[config.mk]
export PLATFORM = asap7
export DESIGN_NAME = rndswitch_sched
export DESIGN_NICKNAME = d
export VERILOG_FILES = /design/src/rtl/rndswitch_pkg.sv /design/src/rtl/rndswitch.sv /design/src/rtl/rndswitch_lfsr.sv /design/src/rtl/rndswitch_sched.sv
export SDC_FILE = /design/constraint.sdc
export NUM_CORES = 1
export LEC_CHECK = 0
export BUFFER_PORTS_ARGS = -buffer_cell BUFx2_ASAP7_75t_R
export CAP_MARGIN = 20
export CORE_ASPECT_RATIO = 1.5
export CORE_MARGIN = 2.5
export CORE_UTILIZATION = 52
export CORNER = WC
export CTS_CLUSTER_DIAMETER = 8
export DETAILED_ROUTE_END_ITERATION = 8
export GPL_TIMING_DRIVEN = 1
export PLACE_DENSITY = 0.85
export SLEW_MARGIN = 0
export SYNTH_ARGS = -nofsm -noshare
export SYNTH_HDL_FRONTEND = slang
export SYNTH_SLANG_ARGS = --single-unit
[constraint.sdc]
# times in ps, capacitances in fF
create_clock -name clk -period 350 [get_ports clk]
set_input_delay 17.5 -clock clk [delete_from_list [all_inputs] [get_ports clk]]
set_output_delay 17.5 -clock clk [all_outputs]
set_load 1 [all_outputs]
[src/rtl/rndswitch_pkg.sv]
// Shared types and constants for the rndswitch masking scheduler.
// Optional feature macro used by the top: RNDSWITCH_FORCE_ON_EN.
`ifndef BITMAP_NB_SEGMENTS
`define BITMAP_NB_SEGMENTS 8
`endif
`ifndef RNDSIZE
`define RNDSIZE 8
`endif

package rndswitch_pkg;

  typedef enum logic [0:0] {
    GEN = 1'b0,
    RUN = 1'b1
  } sched_state_t;

  localparam int LFSR_W = 32;
  // x^32+x^22+x^2+x+1 in right-shifting Galois form
  localparam logic [LFSR_W-1:0] LFSR_TAPS = 32'h8020_0003;
  localparam int GEN_W = $clog2(`RNDSIZE + 1);

endpackage

[src/rtl/rndswitch.sv]
// Masking datapath for the segment bitmap: o = (s & r) ^ z.
`ifndef BITMAP_NB_SEGMENTS
`define BITMAP_NB_SEGMENTS 8
`endif
`ifndef RNDSIZE
`define RNDSIZE 8
`endif

module rndswitch (
  input  logic [`BITMAP_NB_SEGMENTS-1:0] s,
  input  logic [`RNDSIZE-1:0]            r,
  input  logic                           z,
  output logic [`BITMAP_NB_SEGMENTS-1:0] o
);

  assign o = (s & r[`BITMAP_NB_SEGMENTS-1:0]) ^ {`BITMAP_NB_SEGMENTS{z}};

endmodule

[src/rtl/rndswitch_lfsr.sv]
// Galois LFSR: seed load (zero seed replaced by 1), shift enable, 1-bit output.
module rndswitch_lfsr
  import rndswitch_pkg::*;
(
  input  logic              clk,
  input  logic              load,
  input  logic [LFSR_W-1:0] seed,
  input  logic              shift,
  output logic              bit_out
);

  logic [LFSR_W-1:0] lfsr;

  always_ff @(posedge clk) begin
    if (load) begin
      lfsr <= (seed == '0) ? LFSR_W'(1) : seed;
    end else if (shift) begin
      lfsr <= (lfsr >> 1) ^ (lfsr[0] ? LFSR_TAPS : '0);
    end
  end

  assign bit_out = lfsr[0];

endmodule

[src/rtl/rndswitch_sched.sv]
// Mask-epoch scheduler: regenerates r/z from the LFSR, then streams frames through rndswitch.
// Optional macro RNDSWITCH_FORCE_ON_EN adds force_on (all-ones mask to the datapath).
`ifndef BITMAP_NB_SEGMENTS
`define BITMAP_NB_SEGMENTS 8
`endif
`ifndef RNDSIZE
`define RNDSIZE 8
`endif

module rndswitch_sched
  import rndswitch_pkg::*;
#(
  parameter  int FRAMES_PER_MASK = 8,
  localparam int CNT_W           = $clog2(FRAMES_PER_MASK + 1)
) (
  input  logic                           clk,
  input  logic                           rst,
  input  logic [LFSR_W-1:0]              cfg_seed,
  input  logic                           rekey,
  input  logic                           in_valid,
  output logic                           in_ready,
  input  logic [`BITMAP_NB_SEGMENTS-1:0] in_s,
  output logic                           out_valid,
  input  logic                           out_ready,
  output logic [`BITMAP_NB_SEGMENTS-1:0] out_o,
  output logic                           busy_gen
`ifdef RNDSWITCH_FORCE_ON_EN
  ,
  input  logic                           force_on
`endif
);

  sched_state_t                  state, state_nxt;
  logic [GEN_W-1:0]              gen_idx;
  logic [`RNDSIZE-1:0]           r_sh, r_q, r_sel;
  logic                          z_q;
  logic [`BITMAP_NB_SEGMENTS-1:0] s_q;
  logic [CNT_W-1:0]              cnt;
  logic                          rekey_pend;
  logic                          lfsr_bit, gen_done, last_out, accept, drain, idle_regen;

  rndswitch_lfsr u_lfsr (
    .clk     (clk),
    .load    (rst),
    .seed    (cfg_seed),
    .shift   (state == GEN),
    .bit_out (lfsr_bit)
  );

  assign gen_done   = (state == GEN) && (gen_idx == GEN_W'(`RNDSIZE));
  assign last_out   = (cnt == CNT_W'(FRAMES_PER_MASK - 1)) || rekey_pend;
  assign idle_regen = (state == RUN) && !out_valid && rekey_pend;
  assign accept     = in_valid && in_ready;
  assign drain      = out_valid && out_ready;

  always_comb begin
    state_nxt = state;
    in_ready  = 1'b0;
    busy_gen  = 1'b0;
    case (state)
      GEN: begin
        busy_gen = 1'b1;
        if (gen_done) state_nxt = RUN;
      end
      RUN: begin
        if (idle_regen) begin
          state_nxt = GEN;
        end else begin
          in_ready = !out_valid || (out_ready && !last_out);
          if (drain && last_out) state_nxt = GEN;
        end
      end
      default: state_nxt = GEN;
    endcase
  end

  // The mask is assembled in r_sh so the live r_q/z_q only change when RUN is entered
  always_ff @(posedge clk) begin
    if (rst) begin
      state      <= GEN;
      gen_idx    <= '0;
      r_sh       <= '0;
      r_q        <= '0;
      z_q        <= 1'b0;
      s_q        <= '0;
      cnt        <= '0;
      rekey_pend <= 1'b0;
      out_valid  <= 1'b0;
    end else begin
      state <= state_nxt;
      if (state == GEN) begin
        rekey_pend <= 1'b0;
        cnt        <= '0;
        if (gen_done) begin
          gen_idx <= '0;
          r_q     <= r_sh;
          z_q     <= lfsr_bit;
        end else begin
          gen_idx <= gen_idx + GEN_W'(1);
          r_sh    <= {lfsr_bit, r_sh[`RNDSIZE-1:1]};
        end
      end else begin
        if (accept) s_q <= in_s;
        if (drain) begin
          out_valid <= accept;
          if (last_out) begin
            cnt        <= '0;
            rekey_pend <= 1'b0;
          end else begin
            cnt        <= cnt + CNT_W'(1);
            rekey_pend <= rekey_pend || rekey;
          end
        end else begin
          if (accept) out_valid <= 1'b1;
          if (idle_regen) begin
            cnt        <= '0;
            rekey_pend <= 1'b0;
          end else begin
            rekey_pend <= rekey_pend || rekey;
          end
        end
      end
    end
  end

`ifdef RNDSWITCH_FORCE_ON_EN
  assign r_sel = force_on ? '1 : r_q;
`else
  assign r_sel = r_q;
`endif

  rndswitch u_rndswitch (
    .s (s_q),
    .r (r_sel),
    .z (z_q),
    .o (out_o)
  );

endmodule

==> results of run 1 <==
-- registers in the layout, summed over array words and instances, names as in the netlist --
| name | count |
|---|---|
| cnt | 4 |
| gen_idx | 4 |
| out_valid | 1 |
| r_q | 8 |
| r_sh | 8 |
| rekey_pend | 1 |
| s_q | 8 |
| state | 1 |
| u_lfsr.lfsr | 32 |
| z_q | 1 |
-- stage by stage --
| stage | area, µm² | setup TNS, ps | hold slack [ps] | power (µW) |
|---|---|---|---|---|
| after global routing | 60.06 | -60.83 | 0.1454 | 393.9 |
| after detailed placement | 52.75 | 0 | 56.34 | 253.0 |
| after floorplan | 49.06 | -32.39 | 29.51 | 243.7 |
| after CTS | 59.75 | -35.01 | 0.8618 | 383.4 |
| after global placement | 52.75 | 0 | 55.68 | 252.2 |
| final | 60.06 | -32.34 | 3.411 | 383.5 |
-- layer usage --
metal | wire, µm | part of all wire, % | track usage, % | vias to the layer above
M1 | - | - | - | 1482
M2 | 341 | 34 | 10.25 | 1894
M3 | 506 | 51 | 11.73 | 196
M4 | 103 | 10 | 2.915 | 35
M5 | 38 | 3.8 | 1.931 | 0
M6 | 0 | 0 | 0 | 0
M7 | 0 | 0 | 0 | -
-- logic make-up (layout without fill, tap and decap cells) --
family          count (synthesis)  after routing  synth area share [%]
compound gates                106            106                 24.73
xor+xnor                       12             12                 3.923
buf+inv                        86            197                 11.68
flops                          68             68                 40.42
simple gates                  102            102                 19.26
-- synthesized netlist by cell type (4+ instances only) --
library cell,instances
BUFx2,37
OR3x1,4
AO21x1,34
AO22x1,4
NOR2x1,13
OA211x2,51
BUFx6f,6
XNOR2x2,9
OR4x1,6
AND3x1,15
INVx1,40
DFFHQNx1,68
AOI221x1,8
NAND2x1,51
-- power by group through the flow --
stage	Sequential, µW	Combinational (µW)	Clock (µW)
4_1_cts	201	55.8	127
6_report	201	57.1	126
5_1_grt	201	59.8	133
2_1_floorplan	206	37.3	0
3_3_place_gp	207	45.4	0
3_5_place_dp	207	45.9	0
-- tightest hold or removal path: stages --
cell      delay (ps)
BUFx2             24
INVx1             11
AND3x1            37
AOI221x1          23
-- layout make-up --
type	instances	area share, %
timing repair buffer	141	17.67
multi-input combinational	220	39.18
clock buffer	15	2.840
sequential	68	33.07
tap	86	4.176
inverter	41	3.059
-- cell usage in the layout, fill, tap and decap left out, drive strengths merged, types with 2 or more instances in the layout --
master / synthesis / layout
OR4: 8 / 8
NAND2: 51 / 51
AOI21: 2 / 2
OR5: 2 / 2
NOR2: 13 / 13
AOI221: 8 / 8
OAI21: 2 / 2
INV: 41 / 41
AND3: 15 / 15
OR3: 4 / 4
BUF: 45 / 156
OR2: 2 / 2
AND2: 3 / 3
AO32: 2 / 2
XNOR2: 9 / 9
AO22: 4 / 4
OA21: 2 / 2
DFFHQN: 68 / 68
XOR2: 3 / 3
OA211: 51 / 51
AO21: 34 / 34
-- worst max path at each step --
stage,from,endpoint,slack [ps]
after floorplan,gen_idx[1]$_SDFFE_PP0N_,r_sh[5]$_SDFFE_PP0P_,-12
final,cnt[2]$_SDFFE_PP0P_,in_ready,-32
after detailed placement,state$_SDFF_PP0_,r_sh[5]$_SDFFE_PP0P_,0.2
after global routing,cnt[2]$_SDFFE_PP0P_,in_ready,-46
after CTS,cnt[2]$_SDFFE_PP0P_,in_ready,-35
after global placement,state$_SDFF_PP0_,r_sh[6]$_SDFFE_PP0P_,8
-- what timing repair did --
| action | 4_1_cts | 5_1_grt |
|---|---|---|
| hold endpoints to repair | 36 | 2 |
| pin swaps | 2 | 4 |
| setup endpoints to repair | 17 | 6 |
| hold buffers | 67 | 2 |
| resized for setup | 3 | 1 |
| setup buffers | 4 | 1 |
==> metrics.txt, run 1 <==
Reg clk slew, reported paths=31 ps; min cycle time layout=382.3 ps; Crit path max-delay family=simple AND/OR/NAND/NOR gates; syn avg cell area=0.1312 µm²; CTS H-Tree Depth=3; Cells after Synth=374; Hold Path Sink=s_q[4]$_SDFFE_PP0P_; fin nets=526; WL final=989 µm; via/cell ratio=6.317; Critical Path RT=333 ps; status=finished with violations; initial core utilization=53.60%; syn_nets=419; FP Rows=43; Pleak=0.7303 µW; asr flop ratio synth=0%; routed via count=3,607; largest net degree at the start of global routing=44; R2R Path End=u_lfsr.lfsr[20]$_DFFE_PP_; slowest stage delay, CP=86 ps; post-synth top area cell=DFFHQNx1; register area=19.86 µm²; die area=218.5 µm²; R2R cell count=5; Root Buffer=BUFx4; Stages on worst setup path=5; Die H=16.90 µm; Worst-Margin Slew=171.8 ps; GRT Total Usage=5.531%; first-pass GRT wire length=1594 µm; CTS sink cnt=68; Placer Congestion=0.5298; Rel. slew slack=46.31%; count of final hold-check violations=0; hold crit path type=primary input to register; Mapped Area=49.06 µm²; grt ovf=0; Antenna Nets Post-Route=0; sw frac=22.98%; Clk pwr share=32.8%; drt wl/cell=1.732 µm; Comb power frac=14.9%; worst-skew pair later-pin latency=89 ps; flop-to-flop setup slack=4 ps; Finished Layout Cells=571; sw power=88.16 µW; crit end category=output pin; CP max-delay cell=DFFHQNx1; area occupied by multi-input gates=23.53 µm²; Cell Pwr Density=6387 nW/µm²; ANT cells=0; TritonCTS buffer count=9; clk buf depth=2; vias in the first global route=3,567; Setup WS pre-CTS=0.1814 ps; Layout Skew=5.974 ps; Crit Path Class=register to output pin; Pre-Repair DR Iteration Count=4; IO Pins=56; Netlist cell types=31; die width=12.93 µm; sequential share of power=52.3%; Filler Cell Count=391; Seq cells post-synth=68; Area Overhead vs Synth=22.41%; crit path DAT=365 ps; peak supply drop=2.511 mV; Seq/Total Area, Yosys=40.42%; core area=91.53 µm²; Final Core Density=65.61%; Placed Instances=482; synth warn=1; CTS tree=built; RSZ-0062 raised after global routing=true; internal power=294.7 µW; final setup margin=-32.34 ps; most common flop cell mapped by yosys=DFFHQNx1; FMAX=2.615 GHz; Port Buf Inserts=55; HP Start=in_s[4]; hpwl dp=683.1 µm; initial DRC count=147; ranking of synthesized cells by area=DFFHQNx1 (40%), OA211x2 (12%), NAND2x1 (9.1%); crit path buf inv count=1; failing checks=negative setup slack; Max Slew Vio Count=0; crit share post-route=109.2%; crit path cell chain=OR3x1 > OR2x2 > AO22x2 > AND2x2 > BUFx3; DRC errors left=0; hold depth=4; share of layout cells above drive strength 1=48.66%; Yosys top cell area share=40.42%; CP Max Fanout=2; # setup viols final=1; Worst setup SP type=register; Max Cap Violations=0; FF-to-FF Start=state$_SDFF_PP0_
(Power assumes the default switching activity.)
==> run 2: changes to the inputs <==
--- a/config.mk
+++ b/config.mk
@@ -9,12 +9,12 @@
 export CAP_MARGIN = 20
 export CORE_ASPECT_RATIO = 1.5
 export CORE_MARGIN = 2.5
-export CORE_UTILIZATION = 52
+export CORE_UTILIZATION = 56
 export CORNER = WC
 export CTS_CLUSTER_DIAMETER = 8
 export DETAILED_ROUTE_END_ITERATION = 8
 export GPL_TIMING_DRIVEN = 1
-export PLACE_DENSITY = 0.85
+export PLACE_DENSITY = 0.87
 export SLEW_MARGIN = 0
 export SYNTH_ARGS = -nofsm -noshare
 export SYNTH_HDL_FRONTEND = slang
==> constraint.sdc (replaced) <==
# times in ps, capacitances in fF
create_clock -name clk -period 355 [get_ports clk]
set_input_delay 17.75 -clock clk [delete_from_list [all_inputs] [get_ports clk]]
set_output_delay 17.75 -clock clk [all_outputs]
set_load 1 [all_outputs]
==> metrics.txt, run 2 (synthesized netlist as in run 1, its figures left out) <==
Filler Cell Count=340 (-13%); sequential share of power=52.2% (about the same); hold crit path type=primary input to register; DRC errors left=0 (unchanged); CTS tree=built; initial DRC count=116 (-21%); IO Pins=56 (unchanged); WL final=1026 µm (+3.7%); die area=208.1 µm² (-4.7%); Reg clk slew, reported paths=38 ps (+6 ps); final setup margin=-31.96 ps (+0.3766 ps); fin nets=533 (+1.3%); Critical Path RT=337 ps (+5 ps); Die H=16.46 µm (-2.6%); Antenna Nets Post-Route=0 (unchanged); Pleak=0.7403 µW (+1.4%); HP Start=cfg_seed[7]; Worst setup SP type=register; CP Max Fanout=2 (unchanged); max FFs per register=32 (unchanged); setup TNS=-31.96 ps (+0.3766 ps); Root Buffer=BUFx4; crit share post-route=109.0%; sw power=99.97 µW (+13%); # setup viols final=1 (unchanged); Layout Skew=5.852 ps (-0.1224 ps); Setup WS pre-CTS=1.283 ps (+1.101 ps); FMAX=2.584 GHz; Max Cap Violations=0 (unchanged); via/cell ratio=6.377 (+0.96%); ANT cells=0 (unchanged); FP Rows=41 (-4.7%); crit path buf inv count=1 (unchanged); min cycle time layout=387.0 ps; crit end category=output pin; core area=83.69 µm² (-8.6%); hpwl dp=679.9 µm (-0.47%); Placer Congestion=0.5285 (-0.25%); vias in the first global route=3,582 (+0.42%); internal power=277.3 µW (-5.9%); failing checks=negative setup slack; Comb power frac=15.2% (+0.3 points); sw frac=26.45% (+3.5 points); Crit Path Class=register to output pin; routed via count=3,667 (+1.7%); TritonCTS buffer count=9 (unchanged); Max Slew Vio Count=0 (unchanged); Rel. slew slack=44.63% (-1.7 points); grt ovf=0 (unchanged); Port Buf Inserts=55 (unchanged); RSZ-0062 raised after global routing=true; FF-to-FF Start=gen_idx[2]$_SDFFE_PP0N_; largest net degree at the start of global routing=44 (unchanged); status=finished with violations; worst-skew pair later-pin latency=92 ps (+3 ps); most common library cell in the layout ignoring fill and taps=BUFx2; Pre-Repair DR Iteration Count=4 (unchanged); Worst-Margin Slew=177.2 ps (+5.386 ps); Placed Area=52.71 µm² (about the same); first-pass GRT wire length=1634 µm (+2.5%); Crit path max-delay family=simple AND/OR/NAND/NOR gates; Worst setup startpoint=cnt[2]$_SDFFE_PP0P_; count of final hold-check violations=0 (unchanged); Cell Pwr Density=6253 nW/µm² (-2.1%); peak supply drop=2.171 mV (-14%); clk buf depth=2 (unchanged); CTS sink cnt=68 (unchanged); Largest Register=u_lfsr.lfsr; initial core utilization=58.62% (+5.0 points); CP max-delay cell=DFFHQNx1; crit path DAT=369 ps (+4 ps); GRT Total Usage=5.940% (+0.41 points); design area=60.45 µm² (+0.66%); crit path cell chain=OR3x1 > OR2x2 > AO22x2 > AND2x2 > BUFx3; most frequent cells in the layout=BUFx2 (139), DFFHQNx1 (66), OA211x2 (51), NAND2x1 (51), INVx1 (38); drt wl/cell=1.784 µm (+3.0%); Area Overhead vs Synth=23.21%; share of layout cells above drive strength 1=49.49% (+0.83 points); WHS=6.693 ps (+3.283 ps); slowest stage delay, CP=89 ps (+3 ps); die width=12.64 µm (-2.2%); CTS H-Tree Depth=3 (unchanged); Clk pwr share=32.6% (-0.2 points)
==> run 2: changes by cell type in the layout (fill, tap and decap cells not counted) <==
cell	delta
BUFx2	+5
INVx3	+3
INVx5	+3
BUFx4f	-2
BUFx10	-1
INVx2	-1
INVx6	+1
==> run 2: metal layers <==
metal / track usage (%) / wire, µm / part of all wire (%)
M7: 0 / 0 / 0
M6: 0 / 0 / 0
M5: 2.564 / 45 / 4.4
M4: 2.636 / 87 / 8.5
M3: 13.13 / 539 / 53
M2: 10.49 / 354 / 35
==> run 2: layout make-up <==
type | instances | area [µm²] | share of cell area [%]
clock inverters | 6 | 0.5686 | 0.9407
well taps | 82 | 2.391 | 3.956
clock buffers | 10 | 1.123 | 1.857
multi-input cells | 220 | 23.53 | 38.93
inverters | 41 | 1.852 | 3.063
repair buffers | 148 | 11.12 | 18.40
flip-flops and latches | 68 | 19.86 | 32.85
==> run 2: power groups by stage <==
stage               clock network (µW)  registers, µW  logic, µW
floorplan                            0            203       36.8
global placement                     0            204       44.7
detailed placement                   0            204       45.2
CTS                                124            197       55.9
global route                       129            198       59.9
finish                             123            197       57.4
==> run 2: timing repair <==
item                                   in CTS  in global routing
hold buffers                               76                  1
endpoints found under the hold margin      42                  4
pin swaps                                   3                  0
gates resized for setup                     4                  1
setup buffers                               4                  0
setup endpoints to repair                  10                  9
==> run 2: path summary, 6_finish.rpt <==
check | end | cells past startpoint | slack, ps
worst max-delay path | in_ready | 5 | -32
worst min-delay path | u_lfsr.lfsr[7]$_DFFE_PP_ | 4 | 7
worst max register to register | r_q[0]$_SDFFE_PP0P_ | 5 | 14
worst min register to register | cnt[3]$_SDFFE_PP0P_ | 2 | 90
==> run 2: worst min-delay path: stages <==
cell and delay, ps:
BUFx2 23, BUFx2 28, BUFx2 27, AO21x1 28
==> run 2: through the flow <==
| step | util, % | cells | power (µW) |
|---|---|---|---|
| 6_report | 72.23 | 575 | 378.0 |
| 3_5_place_dp | 62.98 | 478 | 249.3 |
| 3_3_place_gp | 62.98 | 478 | 248.7 |
| 4_1_cts | 72.13 | 574 | 376.9 |
| 2_1_floorplan | - | 374 | 240.3 |
| 5_1_grt | 72.23 | 575 | 387.0 |
